**src/rtl/stream_arb_pkg.sv**
```systemverilog
// stream_arb_pkg: shared types for the packet QoS stream arbiter.
// FSM state enum, default beat struct, age counter width.
package stream_arb_pkg;

    typedef enum logic [0:0] {
        IDLE = 1'b0,
        BUSY = 1'b1
    } arb_state_e;

    localparam int AGE_CNT_W  = 8;

    localparam int DEF_DATA_W = 8;
    localparam int DEF_QOS_W  = 4;
    localparam int DEF_ID_W   = 1;

    typedef struct packed {
        logic [DEF_DATA_W-1:0] data;
        logic [DEF_QOS_W-1:0]  qos;
        logic [DEF_ID_W-1:0]   id;
        logic                  last;
    } beat_t;

endpackage

```
**src/rtl/stream_skid_slice.sv**
```systemverilog
// stream_skid_slice: generic 2-entry valid/ready register slice.
// Ports: in_beat/in_valid/in_ready (upstream), out_beat/out_valid/out_ready
// (downstream, driven straight from registers); clk_i, async active-low rst_n.
module stream_skid_slice
    import stream_arb_pkg::*;
#(
    parameter type beat_t = stream_arb_pkg::beat_t
) (
    input  logic  clk_i,
    input  logic  rst_n,
    input  beat_t in_beat,
    input  logic  in_valid,
    output logic  in_ready,
    output beat_t out_beat,
    output logic  out_valid,
    input  logic  out_ready
);

    logic [1:0] count_q;
    beat_t      head_q;
    beat_t      skid_q;
    logic       push;
    logic       pop;

    assign in_ready  = (count_q != 2'd2);
    assign out_valid = (count_q != 2'd0);
    assign out_beat  = head_q;
    assign push      = in_valid & in_ready;
    assign pop       = out_valid & out_ready;

    // head_q is always the oldest beat; skid_q only holds the second one.
    always_ff @(posedge clk_i or negedge rst_n) begin
        if (!rst_n) begin
            count_q <= 2'd0;
            head_q  <= '0;
            skid_q  <= '0;
        end else begin
            unique case (count_q)
                2'd0: begin
                    if (push) begin
                        head_q  <= in_beat;
                        count_q <= 2'd1;
                    end
                end
                2'd1: begin
                    if (push && pop) begin
                        head_q <= in_beat;
                    end else if (push) begin
                        skid_q  <= in_beat;
                        count_q <= 2'd2;
                    end else if (pop) begin
                        count_q <= 2'd0;
                    end
                end
                2'd2: begin
                    if (pop) begin
                        head_q  <= skid_q;
                        count_q <= 2'd1;
                    end
                end
                default: count_q <= 2'd0;
            endcase
        end
    end

endmodule

```
**src/rtl/stream_arbiter_qos_pkt.sv**
```systemverilog
// stream_arbiter_qos_pkt: packet-locked QoS arbiter, RR tie-break, skid output.
// Ports: s_* per-stream inputs/ready, m_* registered output stream, clk_i, rst_n.
// Optional aging build: define STREAM_ARB_AGING_EN.
module stream_arbiter_qos_pkt
    import stream_arb_pkg::*;
#(
    parameter int T_DATA_WIDTH = 8,
    parameter int T_QOS__WIDTH = 4,
    parameter int STREAM_COUNT = 2,
    parameter int T_ID___WIDTH = $clog2(STREAM_COUNT),
    parameter int AGE_LIMIT    = 8
) (
    input  logic                                     clk_i,
    input  logic                                     rst_n,
    input  logic [STREAM_COUNT-1:0][T_DATA_WIDTH-1:0] s_data_i,
    input  logic [STREAM_COUNT-1:0][T_QOS__WIDTH-1:0] s_qos_i,
    input  logic [STREAM_COUNT-1:0]                  s_last_i,
    input  logic [STREAM_COUNT-1:0]                  s_valid_i,
    output logic [STREAM_COUNT-1:0]                  s_ready_o,
    output logic [T_DATA_WIDTH-1:0]                  m_data_o,
    output logic [T_QOS__WIDTH-1:0]                  m_qos_o,
    output logic [T_ID___WIDTH-1:0]                  m_id_o,
    output logic                                     m_last_o,
    output logic                                     m_valid_o,
    input  logic                                     m_ready_i
);

    if (STREAM_COUNT < 2 || AGE_LIMIT < 1 || AGE_LIMIT > 255) begin : g_param_check
        $error("stream_arbiter_qos_pkt: parameter out of range");
    end

    typedef struct packed {
        logic [T_DATA_WIDTH-1:0] data;
        logic [T_QOS__WIDTH-1:0] qos;
        logic [T_ID___WIDTH-1:0] id;
        logic                    last;
    } slot_t;

    localparam logic [T_ID___WIDTH-1:0] LAST_ID = T_ID___WIDTH'(STREAM_COUNT - 1);

    arb_state_e              state_q;
    arb_state_e              state_d;
    logic [T_ID___WIDTH-1:0] grant_q;
    logic [T_ID___WIDTH-1:0] grant_d;
    logic [T_ID___WIDTH-1:0] rr_ptr_q;
    logic [T_ID___WIDTH-1:0] rr_ptr_d;
    logic [T_ID___WIDTH-1:0] win_id;
    logic [T_ID___WIDTH-1:0] cand;
    logic [STREAM_COUNT-1:0] aged;
    logic [T_QOS__WIDTH-1:0] best_qos;
    logic                    best_found;
    logic                    best_aged;
    int                      sum;
    logic                    any_valid;
    logic                    decide;
    logic                    can_accept;
    logic                    in_valid;
    logic                    xfer;
    slot_t                   beat_in;
    slot_t                   beat_out;

    assign any_valid = |s_valid_i;
    assign in_valid  = (state_q == BUSY) && s_valid_i[grant_q];
    assign xfer      = in_valid && can_accept;

    // Scan from rr_ptr and keep a candidate only if it is strictly better,
    // so equal candidates resolve to the first one met after rr_ptr.
    always_comb begin
        win_id     = rr_ptr_q;
        cand       = rr_ptr_q;
        best_qos   = '0;
        best_found = 1'b0;
        best_aged  = 1'b0;
        sum        = 0;
        for (int k = 0; k < STREAM_COUNT; k++) begin
            sum = int'(rr_ptr_q) + k;
            if (sum >= STREAM_COUNT) begin
                sum = sum - STREAM_COUNT;
            end
            cand = T_ID___WIDTH'(sum);
            if (s_valid_i[cand]) begin
                if (!best_found ||
                    (aged[cand] && !best_aged) ||
                    ((aged[cand] == best_aged) && (s_qos_i[cand] > best_qos))) begin
                    best_found = 1'b1;
                    best_aged  = aged[cand];
                    best_qos   = s_qos_i[cand];
                    win_id     = cand;
                end
            end
        end
    end

`ifdef STREAM_ARB_AGING_EN
    logic [AGE_CNT_W-1:0] age_q [STREAM_COUNT];

    // Counters saturate at all-ones, so a stream stays aged even if it
    // keeps losing to other aged streams.
    always_comb begin
        aged = '0;
        for (int i = 0; i < STREAM_COUNT; i++) begin
            aged[i] = (age_q[i] >= AGE_CNT_W'(AGE_LIMIT));
        end
    end

    always_ff @(posedge clk_i or negedge rst_n) begin
        if (!rst_n) begin
            for (int i = 0; i < STREAM_COUNT; i++) begin
                age_q[i] <= '0;
            end
        end else if (decide) begin
            for (int i = 0; i < STREAM_COUNT; i++) begin
                if (T_ID___WIDTH'(i) == win_id) begin
                    age_q[i] <= '0;
                end else if (s_valid_i[i] && (age_q[i] != '1)) begin
                    age_q[i] <= age_q[i] + AGE_CNT_W'(1);
                end
            end
        end
    end
`else
    assign aged = '0;
`endif

    always_comb begin
        state_d   = state_q;
        grant_d   = grant_q;
        rr_ptr_d  = rr_ptr_q;
        s_ready_o = '0;
        decide    = 1'b0;
        unique case (state_q)
            IDLE: begin
                if (any_valid) begin
                    decide   = 1'b1;
                    grant_d  = win_id;
                    rr_ptr_d = (win_id == LAST_ID) ? '0
                                                   : win_id + T_ID___WIDTH'(1);
                    state_d  = BUSY;
                end
            end
            BUSY: begin
                s_ready_o[grant_q] = can_accept;
                if (xfer && s_last_i[grant_q]) begin
                    state_d = IDLE;
                end
            end
            default: state_d = IDLE;
        endcase
    end

    always_ff @(posedge clk_i or negedge rst_n) begin
        if (!rst_n) begin
            state_q  <= IDLE;
            grant_q  <= '0;
            rr_ptr_q <= '0;
        end else begin
            state_q  <= state_d;
            grant_q  <= grant_d;
            rr_ptr_q <= rr_ptr_d;
        end
    end

    always_comb begin
        beat_in      = '0;
        beat_in.data = s_data_i[grant_q];
        beat_in.qos  = s_qos_i[grant_q];
        beat_in.id   = grant_q;
        beat_in.last = s_last_i[grant_q];
    end

    stream_skid_slice #(
        .beat_t(slot_t)
    ) u_slice (
        .clk_i    (clk_i),
        .rst_n    (rst_n),
        .in_beat  (beat_in),
        .in_valid (in_valid),
        .in_ready (can_accept),
        .out_beat (beat_out),
        .out_valid(m_valid_o),
        .out_ready(m_ready_i)
    );

    assign m_data_o = beat_out.data;
    assign m_qos_o  = beat_out.qos;
    assign m_id_o   = beat_out.id;
    assign m_last_o = beat_out.last;

endmodule

```
**config.mk**
```make
export PLATFORM = asap7
export DESIGN_NAME = stream_arbiter_qos_pkt
export DESIGN_NICKNAME = d
export VERILOG_FILES = /design/src/rtl/stream_arb_pkg.sv /design/src/rtl/stream_skid_slice.sv /design/src/rtl/stream_arbiter_qos_pkt.sv
export SDC_FILE = /design/constraint.sdc
export NUM_CORES = 1
export LEC_CHECK = 0
export BUFFER_PORTS_ARGS = -buffer_cell BUFx4_ASAP7_75t_R
export CAP_MARGIN = 0
export CORE_MARGIN = 1.5
export CORE_UTILIZATION = 50
export CORNER = TC
export CTS_CLUSTER_DIAMETER = 15
export CTS_CLUSTER_SIZE = 30
export DETAILED_ROUTE_END_ITERATION = 7
export PLACE_DENSITY = 0.74
export SYNTH_ARGS = -nofsm -noshare
export SYNTH_HDL_FRONTEND = slang
export SYNTH_SLANG_ARGS = --single-unit
export TNS_END_PERCENT = 10
```
**constraint.sdc**
```tcl
# times in ps, capacitances in fF
create_clock -name clk_i -period 310 [get_ports clk_i]
set_input_delay 15.5 -clock clk_i [delete_from_list [all_inputs] [get_ports clk_i]]
set_output_delay 15.5 -clock clk_i [all_outputs]
set_load 3 [all_outputs]
```
==> metrics.txt, run 1 <==
Post-Syn Area 30.8 um^2; gr ovfl total 0; PortBufs 47; reg-to-reg startpoint u_slice.count_q[1]; biggest area consumer among synthesized cells DFFASRHQNx1; WS Path Type reg -> reg; Hold Path Class in -> reg; final setup fails 0; CP Launch Point u_slice.count_q[1]; die area 118 um^2; chip height 10.9 um; highest-count cells in the layout ignoring fill and taps 47 x BUFx4, 37 x INVx1, 33 x DFFASRHQNx1, 33 x TIEHIx1, 28 x OA21x2; Top delay family on crit path simple AND/OR/NAND/NOR gates; post-route cell area 38.8 um^2; pwr/cell area 22300 nW/um^2; vias per inst 6.33; All-Layer GR Usage 6.79%; nets 346; commonest non-fill, non-tap cell in the layout BUFx4; critical path cell sequence BUFx3, NOR2x1, OR3x2, NOR2x2, AOI21x1; sequential share of power 30.0%; Antenna Nets Post-Route 0; RSZ-0062 raised after global routing false; Final Cycle Share 90.3%; flop and latch count out of synthesis 33; worst-skew pair later-pin latency 52 ps; largest net degree at the start of global routing 34; WHS Path Cells 3; Yosys warning total 1; r2r setup slk 30 ps; Critical Path RT 355 ps; Initial DRT Pass Iterations 3; status finished, final reports clean; DP Wirelength 483 um; switch share 41.1%; Leak 27.6 nW; final WL 639 um; total CTS buffers 5; number of global-route vias before repair 2242; clock share of power 10.3%; Post-Syn Area per Cell 0.132 um^2; H-tree levels 2; reg2reg path depth 5; Clock Sinks 33; Crit path arrival time 325 ps; Mapped Cells 234; largest cells by area after synthesis DFFASRHQNx1 41%, OA21x2 9.3%, AOI21x1 6.8%; GP Congestion 0.531; first-pass GRT wire length 1.06 mm; register area share after synthesis 40.6%; # Max-Cap Violations 0; Root Driver BUFx2; internal power 0.000510 W; std cell rows 28; Setup crit end kind register; IO Count 48; CP endpoint u_slice.out_beat[11]; startpoint types register; Worst path depth 5; post-route worst setup slack 30.0 ps; placed cell count 358; Starting Density 52.1%; Sw Pwr 0.000355 W; Clock Skews 4.98 ps; Placement Setup Slack 37.4 ps; Layout area overhead 25.9%; number of inserted diodes 0; top cell type's share of synthesized area 40.6%; via count 2354; WP buf/inv 1; Die W 10.9 um; fin crit period 280 ps; Peak VDD IR 6.16 mV; Area after DPL 37.5 um^2; Slew HR 53.3%; CTS clk-pin slew, worst paths 32 ps; Logic pwr share 59.7%; Critical Path Slowest Stage Cell DFFASRHQNx1; final slew viol count 0; DRC Markers 0; non-filler instance count after layout 372; Fin Setup TNS 0 ps; CTS tree built; share of cells above drive strength 1 38.6%; Crit Reg-Reg Endpoint u_slice.out_beat[11]; crit-path max cell delay 77 ps; Core ar. 59.2 um^2; Crit Path Max Fanout 15; routed len/inst 1.72 um; clk buf depth 2; Tightest Pin Transition 149 ps; Initial DRC Count 51; Hold Vio Cnt, Final 0; library cells used by synthesis 28; fmax 3.57 GHz
[routing by layer]
| metal | up-vias | routed length [um] | track usage, % | share of wire (%) |
|---|---|---|---|---|
| M1 | 923 | - | - | - |
| M2 | 1277 | 258 | 16.0 | 40 |
| M3 | 126 | 287 | 12.0 | 45 |
| M4 | 28 | 64 | 2.93 | 10 |
| M5 | 0 | 29 | 2.47 | 4.5 |
| M6 | 0 | 0 | 0 | 0 |
| M7 | - | 0 | 0 | 0 |
[flip-flops by register name, indices dropped and copies added (netlist names)]
register and flops:
grant_q 1, rr_ptr_q 1, state_q 1, u_slice.count_q 2, u_slice.out_beat 14, u_slice.skid_q 14
[worst min-delay path, delay by kind of cell]
family | cells | cell delay, ps
buf+inv | 1 | 24
compound gates | 2 | 35
[Yosys cell counts]
| master | n |
|---|---|
| OA21x2 | 28 |
| OA31x2 | 1 |
| AND4x1 | 1 |
| OR4x1 | 14 |
| BUFx3 | 5 |
| BUFx6f | 2 |
| NAND2x1 | 2 |
| NOR2x1 | 1 |
| BUFx12f | 1 |
| DFFASRHQNx1 | 33 |
| AO32x1 | 1 |
| AO21x1 | 15 |
| AOI21x1 | 18 |
| MAJx2 | 1 |
| BUFx2 | 8 |
| OA211x2 | 3 |
| OA22x2 | 1 |
| NOR2x2 | 1 |
| AOI211x1 | 1 |
| NOR3x1 | 1 |
| AND2x2 | 18 |
| AND3x1 | 5 |
| INVx1 | 38 |
| AO22x1 | 1 |
| TIEHIx1 | 1 |
| OR3x2 | 2 |
| OAI21x1 | 16 |
| OR3x1 | 15 |
[worst min-delay path by stage]
stage | startpoint | to | slack [ps]
after floorplan | rst_n | grant_q | -6
after global placement | rst_n | u_slice.skid_q[7] | 34
after detailed placement | rst_n | u_slice.skid_q[7] | 35
after CTS | s_valid_i[0] | grant_q | 4
after global routing | s_valid_i[0] | grant_q | 4
final | s_valid_i[0] | grant_q | 4
[power by group through the flow]
stage	sequential, W	clock [W]	combinational (W)
floorplan	0.000255	0	0.000437
CTS	0.000260	0.0000898	0.000518
finish	0.000260	0.0000889	0.000516
global placement	0.000264	0	0.000510
global route	0.000264	0.0000929	0.000542
detailed placement	0.000265	0	0.000514
[area by class of cell]
class / count / area, um^2
fill: 335 / 20.4
multi-input combinational: 146 / 15.0
sequential: 33 / 12.5
timing repair buffer: 58 / 5.67
inverter: 38 / 1.68
tap: 56 / 1.63
tie: 33 / 1.44
clock buffer: 8 / 0.846
[stage by stage]
stage               total power, W  hold WS, ps  utilization [%]
finish                    0.000865         4.14             65.6
global route              0.000899         3.80             65.6
CTS                       0.000868         3.67             65.5
detailed placement        0.000779         34.5             63.4
global placement          0.000775         34.0             63.4
floorplan                 0.000693        -5.66                -
[cell families (layout without fill, tap and decap cells)]
kind of cell	count (synthesis)	in the layout	share of synthesized area [%]
AO/OA/AOI/OAI	85	85	30.1
AND/OR/NAND/NOR	60	60	18.3
buffers and inverters	54	104	10.5
flip-flops	33	33	40.6
adder cells (fa/ha/maj)	1	1	0.426
other	1	33	0.142
[repair_timing]
item                       4_1_cts  5_1_grt
hold endpoints to repair        35        0
setup endpoints to repair        0        1
hold buffers                     6        0
resized for setup                0        1
setup buffers                    0        0
Note: power is estimated with default switching activity, not from simulation.
==> inputs of run 2 (changes only) <==
==> constraint.sdc (replaced) <==
# times in ps, capacitances in fF
create_clock -name clk_i -period 270 [get_ports clk_i]
set_input_delay 13.5 -clock clk_i [delete_from_list [all_inputs] [get_ports clk_i]]
set_output_delay 13.5 -clock clk_i [all_outputs]
set_load 3 [all_outputs]
==> run 2 against run 1 <==
Total power grew 20%; design area grew 4.1%; via count grew 4.8%; clock-buffer cell count is the same; largest cell class unchanged.
==> metrics.txt, run 2 (synthesis gave the netlist of run 1 again) <==
status finished, final reports clean; DRC Markers 0 (unchanged); reg2reg path depth 6 (+1); number of inserted diodes 0 (unchanged); All-Layer GR Usage 6.76% (-0.032 points); Leak 30.5 nW (+11%); Power, Total 0.00104 W (+20%); chip height 10.9 um (unchanged); Critical Path RT 257 ps (-99 ps); vias per inst 6.41 (+1.3%); CP endpoint s_ready_o[0]; Initial DRT Pass Iterations 2 (-1); die area 118 um^2 (unchanged); final setup fails 0 (unchanged); largest net degree at the start of global routing 34 (unchanged); Antenna Nets Post-Route 0 (unchanged); Hold Path Class in -> reg; GP Congestion 0.543 (+2.3%); number of global-route vias before repair 2297 (+2.5%); gr ovfl total 0 (unchanged); fin crit period 259 ps; Clock Sinks 33 (unchanged); first-pass GRT wire length 1.08 mm (+1.5%); r2r setup slk 16 ps (-14 ps); pwr/cell area 25700 nW/um^2 (+16%); sequential share of power 28.5% (-1.5 points); Core ar. 59.2 um^2 (unchanged); CTS tree built; crit-path max cell delay 78 ps (+2 ps); switch share 40.3% (-0.73 points); worst-skew pair later-pin latency 51 ps (about the same); share of cells above drive strength 1 41.3% (+2.7 points); std cell rows 28 (unchanged); final WL 654 um (+2.3%); CTS clk-pin slew, worst paths 31 ps (about the same); final core utilization 68.3% (+2.7 points); via count 2468 (+4.8%); FILL cells 344 (+2.7%); Root Driver BUFx2; Final Cycle Share 96.1%; Sw Pwr 0.000419 W (+18%); highest-count cells in the layout ignoring fill and taps 46 x BUFx4, 37 x INVx1, 33 x DFFASRHQNx1, 33 x TIEHIx1, 28 x OA21x2; Crit Reg-Reg Endpoint u_slice.out_beat[0]; DP Wirelength 507 um (+4.9%); commonest non-fill, non-tap cell in the layout BUFx4; Setup crit end kind primary output; total CTS buffers 5 (unchanged); startpoint types register; H-tree levels 2 (unchanged); Layout area overhead 31.1%; WS Path Type reg -> out; Peak VDD IR 5.93 mV (-3.7%); Worst path depth 5 (unchanged); Top delay family on crit path flip-flops; fmax 3.85 GHz; Clock Skews 4.02 ps (-0.965 ps); Tightest Pin Transition 149 ps (-0.978 ps); Die W 10.9 um (unchanged); clk buf depth 2 (unchanged); critical path cell sequence INVx1, BUFx3, NAND2x2, AND3x1, BUFx4; internal power 0.000620 W (+22%); placed cell count 368 (+2.8%); routed len/inst 1.70 um (-1.1%); Crit Path Max Fanout 5 (-10); WP buf/inv 3 (+2); final slew viol count 0 (unchanged); non-filler instance count after layout 385 (+3.5%); Starting Density 52.1% (unchanged); IO Count 48 (unchanged); reg-to-reg startpoint u_slice.count_q[1]; Slew HR 53.6% (+0.31 points); Initial DRC Count 56 (+9.8%); Logic pwr share 61.7% (+2.0 points); clock share of power 9.8% (-0.5 points); CP Launch Point u_slice.count_q[1]; Critical Path Slowest Stage Cell DFFASRHQNx1; RSZ-0062 raised after global routing false; Crit path arrival time 246 ps (-79 ps); PortBufs 47 (unchanged); nets 359 (+3.8%); # Max-Cap Violations 0 (unchanged); Hold Vio Cnt, Final 0 (unchanged)
==> run 2: per-layer routing <==
layer | GRT usage (%) | vias to the layer above | wire [um]
M2 | 15.4 | 1344 | 253
M5 | 1.96 | 0 | 23
M6 | 0 | 0 | 0
M1 | - | 949 | -
M3 | 12.9 | 146 | 311
M7 | 0 | - | 0
M4 | 2.73 | 29 | 66
==> run 2: timing repair <==
action / 4_1_cts / 5_1_grt
setup buffers: 2 / 1
hold buffers: 6 / 0
hold endpoints to repair: 35 / 0
setup endpoints to repair: 16 / 16
resized for setup: 1 / 4
pin swaps: 0 / 2
==> run 2: worst min-delay path: stages <==
cell and delay [ps]:
BUFx4 24, OAI21x1 16, AOI211x1 17
==> run 2: power groups by stage <==
stage	Clock (W)	Combinational, W	Sequential [W]
5_1_grt	0.000107	0.000671	0.000301
2_1_floorplan	0	0.000502	0.000293
4_1_cts	0.000103	0.000630	0.000297
3_5_place_dp	0	0.000621	0.000303
3_3_place_gp	0	0.000615	0.000303
6_report	0.000102	0.000641	0.000296
==> run 2: area by class of cell <==
| type | instances | area, um^2 | share of cell area [%] |
|---|---|---|---|
| tap | 56 | 1.63 | 4.04 |
| clock buffer | 8 | 0.846 | 2.09 |
| tie | 33 | 1.44 | 3.57 |
| timing repair buffer | 71 | 7.20 | 17.8 |
| sequential | 33 | 12.5 | 31.0 |
| inverter | 38 | 1.68 | 4.15 |
| multi-input combinational | 146 | 15.1 | 37.4 |
==> run 2: worst min-delay path by stage <==
stage,startpoint,slack (ps),cells past startpoint,end
3_5_place_dp,rst_n,32,1,u_slice.skid_q[7]
6_report,s_valid_i[0],2,3,grant_q
2_1_floorplan,rst_n,-8,0,grant_q
4_1_cts,s_valid_i[0],2,3,grant_q
3_3_place_gp,rst_n,32,1,u_slice.skid_q[7]
5_1_grt,s_valid_i[0],2,3,grant_q
==> run 2: metrics by stage <==
stage	instance area (um^2)	TNS (ps)	worst slack, ps	hold slack (ps)
after CTS	40.1	0	0.113	2.15
final	40.4	0	10.6	2.14
after global routing	40.4	0	0.0440	1.70
after global placement	38.6	0	1.99	31.7
after detailed placement	38.6	-18.7	-2.22	31.6
after floorplan	32.2	0	33.2	-7.66
==> inputs of run 3 (changes only) <==
--- a/config.mk
+++ b/config.mk
@@ -8,12 +8,13 @@
 export BUFFER_PORTS_ARGS = -buffer_cell BUFx4_ASAP7_75t_R
 export CAP_MARGIN = 0
 export CORE_MARGIN = 1.5
-export CORE_UTILIZATION = 50
+export CORE_UTILIZATION = 56
 export CORNER = TC
 export CTS_CLUSTER_DIAMETER = 15
 export CTS_CLUSTER_SIZE = 30
 export DETAILED_ROUTE_END_ITERATION = 7
-export PLACE_DENSITY = 0.74
+export PLACE_DENSITY = 0.82
+export SETUP_SLACK_MARGIN = 5.0
 export SYNTH_ARGS = -nofsm -noshare
 export SYNTH_HDL_FRONTEND = slang
 export SYNTH_SLANG_ARGS = --single-unit
==> run 3 against run 2 <==
Sequential power about the same; register-to-register slack about the same; worst setup slack better by 1.1 ps; cell count down 2.3%; flip-flop and latch count unchanged; sequential share of layout area up 0.85 points; critical path type unchanged.
==> metrics.txt, run 3 (synthesis gave the netlist of run 1 again) <==
Setup crit end kind primary output; fin crit period 258 ps (-1.05 ps); Critical Path Slowest Stage Cell DFFASRHQNx1; gr ovfl total 0 (unchanged); Tightest Pin Transition 141 ps (-7.20 ps); crit-path max cell delay 94 ps (+15 ps); total CTS buffers 5 (unchanged); highest-count cells in the layout ignoring fill and taps 47 x BUFx4, 36 x INVx1, 33 x DFFASRHQNx1, 33 x TIEHIx1, 28 x OA21x2; DP Wirelength 486 um (-4.1%); M3 wire len 303 um (-2.6%); pwr/cell area 25300 nW/um^2 (-1.6%); share of cells above drive strength 1 40.4% (-0.96 points); Die W 10.4 um (-4.0%); Antenna Nets Post-Route 0 (unchanged); Clock Sinks 33 (unchanged); post-route worst setup slack 11.6 ps (+1.05 ps); Crit Path Max Fanout 9 (+4); DRC Markers 0 (unchanged); critical path cell sequence NAND2x1, AND3x1, BUFx4; Worst path depth 3 (-2); Sw Pwr 0.000412 W (-1.6%); Power, Total 0.000995 W (-4.3%); reg2reg path depth 5 (-1); clk buf depth 2 (unchanged); Critical Path RT 257 ps (about the same); Root Driver BUFx2; Core ar. 53.9 um^2 (-8.9%); Fin Setup TNS 0 ps (unchanged); All-Layer GR Usage 7.06% (+0.30 points); Initial DRT Pass Iterations 2 (unchanged); final core utilization 72.9% (+4.7 points); DR WL M4 73 um (+11%); nets 352 (-1.9%); WHS Path Cells 3 (unchanged); Top delay family on crit path flip-flops; Placement Setup Slack 7.92 ps (+10.1 ps); Starting Density 57.2% (+5.1 points); storage element area 12.5 um^2 (unchanged); GP Congestion 0.520 (-4.2%); first-pass GRT wire length 1.02 mm (-5.8%); fmax 3.87 GHz (+0.41%); Logic pwr share 61.6% (about the same); number of global-route vias before repair 2237 (-2.6%); Crit path arrival time 245 ps (about the same); Slew HR 55.8% (+2.2 points); CTS tree built; Clock Skews 4.60 ps (+0.581 ps); RSZ-0062 raised after global routing true; WS Path Type reg -> out; number of inserted diodes 0 (unchanged); Leak 28.4 nW (-6.8%); die area 109 um^2 (-7.8%); CTS clk-pin slew, worst paths 31 ps (about the same); Worst Hold Margin 5.68 ps (+3.54 ps); internal power 0.000583 W (-6.1%); WP buf/inv 1 (-2); Layout area overhead 27.6%; final WL 630 um (-3.7%); PortBufs 47 (unchanged); startpoint types register; std cell rows 27 (-3.6%); H-tree levels 2 (unchanged); highest metal used M5; Peak VDD IR 6.45 mV (+8.7%); worst-skew pair later-pin latency 52 ps (about the same); multi-input combinational cell area 15.2 um^2 (+0.48%); largest net degree at the start of global routing 34 (unchanged); IO Count 48 (unchanged); FILL cells 286 (-17%); Hold Path Class in -> reg; Hold Vio Cnt, Final 0 (unchanged); Initial DRC Count 49 (-13%); # Max-Cap Violations 0 (unchanged); vias per inst 6.47 (+0.86%); final setup fails 0 (unchanged); commonest non-fill, non-tap cell in the layout BUFx4; sequential share of power 29.8% (+1.3 points); status finished, final reports clean; Final Cycle Share 95.7% (-0.39 points); via count 2431 (-1.5%); chip height 10.4 um (-4.0%); routed len/inst 1.68 um (-1.4%); final slew viol count 0 (unchanged); switch share 41.4% (+1.1 points); WL M2 228 um (-9.9%); clock share of power 8.6% (-1.2 points)
-- run 3: changes by cell type in the layout (fill, tap and decap cells not counted), sizes merged --
cell / before / now
BUF: 79 / 71
INV: 38 / 39
-- run 3: layout make-up --
type                    count  area share [%]
flip-flops and latches     33            31.8
multi-input cells         146            38.6
tie cells                  33            3.67
well taps                  54            4.00
repair buffers             64            15.9
clock inverters             1           0.185
inverters                  38            4.30
clock buffers               7            1.56
-- run 3: path summary, 6_finish.rpt --
path / from / to / slack, ps
worst min register to register: u_slice.out_beat[10] / u_slice.out_beat[10] / 68
worst max-delay path: u_slice.count_q[0] / s_ready_o[1] / 12
worst max register to register: grant_q / u_slice.skid_q[12] / 16
min in group asynchronous: rst_n / u_slice.out_beat[13] / 18
max in group asynchronous: rst_n / u_slice.skid_q[7] / 219
worst min-delay path: s_valid_i[0] / grant_q / 6
-- run 3: worst register-to-register path: cells and delay by family, from the launching register on --
kind	cells	stage delay, ps
DFF	1	80
AOI/OAI and AO/OA	2	61
buffers and inverters	2	70
and+or+nand+nor	1	39
-- run 3: layer usage --
layer	global-route usage, %	vias to the layer above
M1	-	934
M2	15.3	1287
M3	14.1	179
M4	2.68	31
M5	2.39	0
M6	0	0
M7	0	-
-- run 3: what timing repair did --
item | in CTS | in global routing
endpoints found under the setup margin | 10 | 16
hold endpoints to repair | 35 | 0
hold buffers | 6 | 0
setup buffers | 0 | 2
pin swaps | 0 | 1
resized for setup | 1 | 2
-- run 3: power by group through the flow --
stage                     Clock (W)  Combinational (W)  Sequential, W
after floorplan                   0           0.000502       0.000293
after global placement            0           0.000589       0.000300
after detailed placement          0           0.000595       0.000302
after CTS                 0.0000855           0.000602       0.000296
after global routing      0.0000894           0.000641       0.000301
final                     0.0000860           0.000613       0.000297
-- run 3: stage by stage --
step,area (um^2),cells
2_1_floorplan,32.2,266
3_3_place_gp,37.8,360
3_5_place_dp,37.8,360
4_1_cts,39.1,374
5_1_grt,39.3,376
6_report,39.3,376
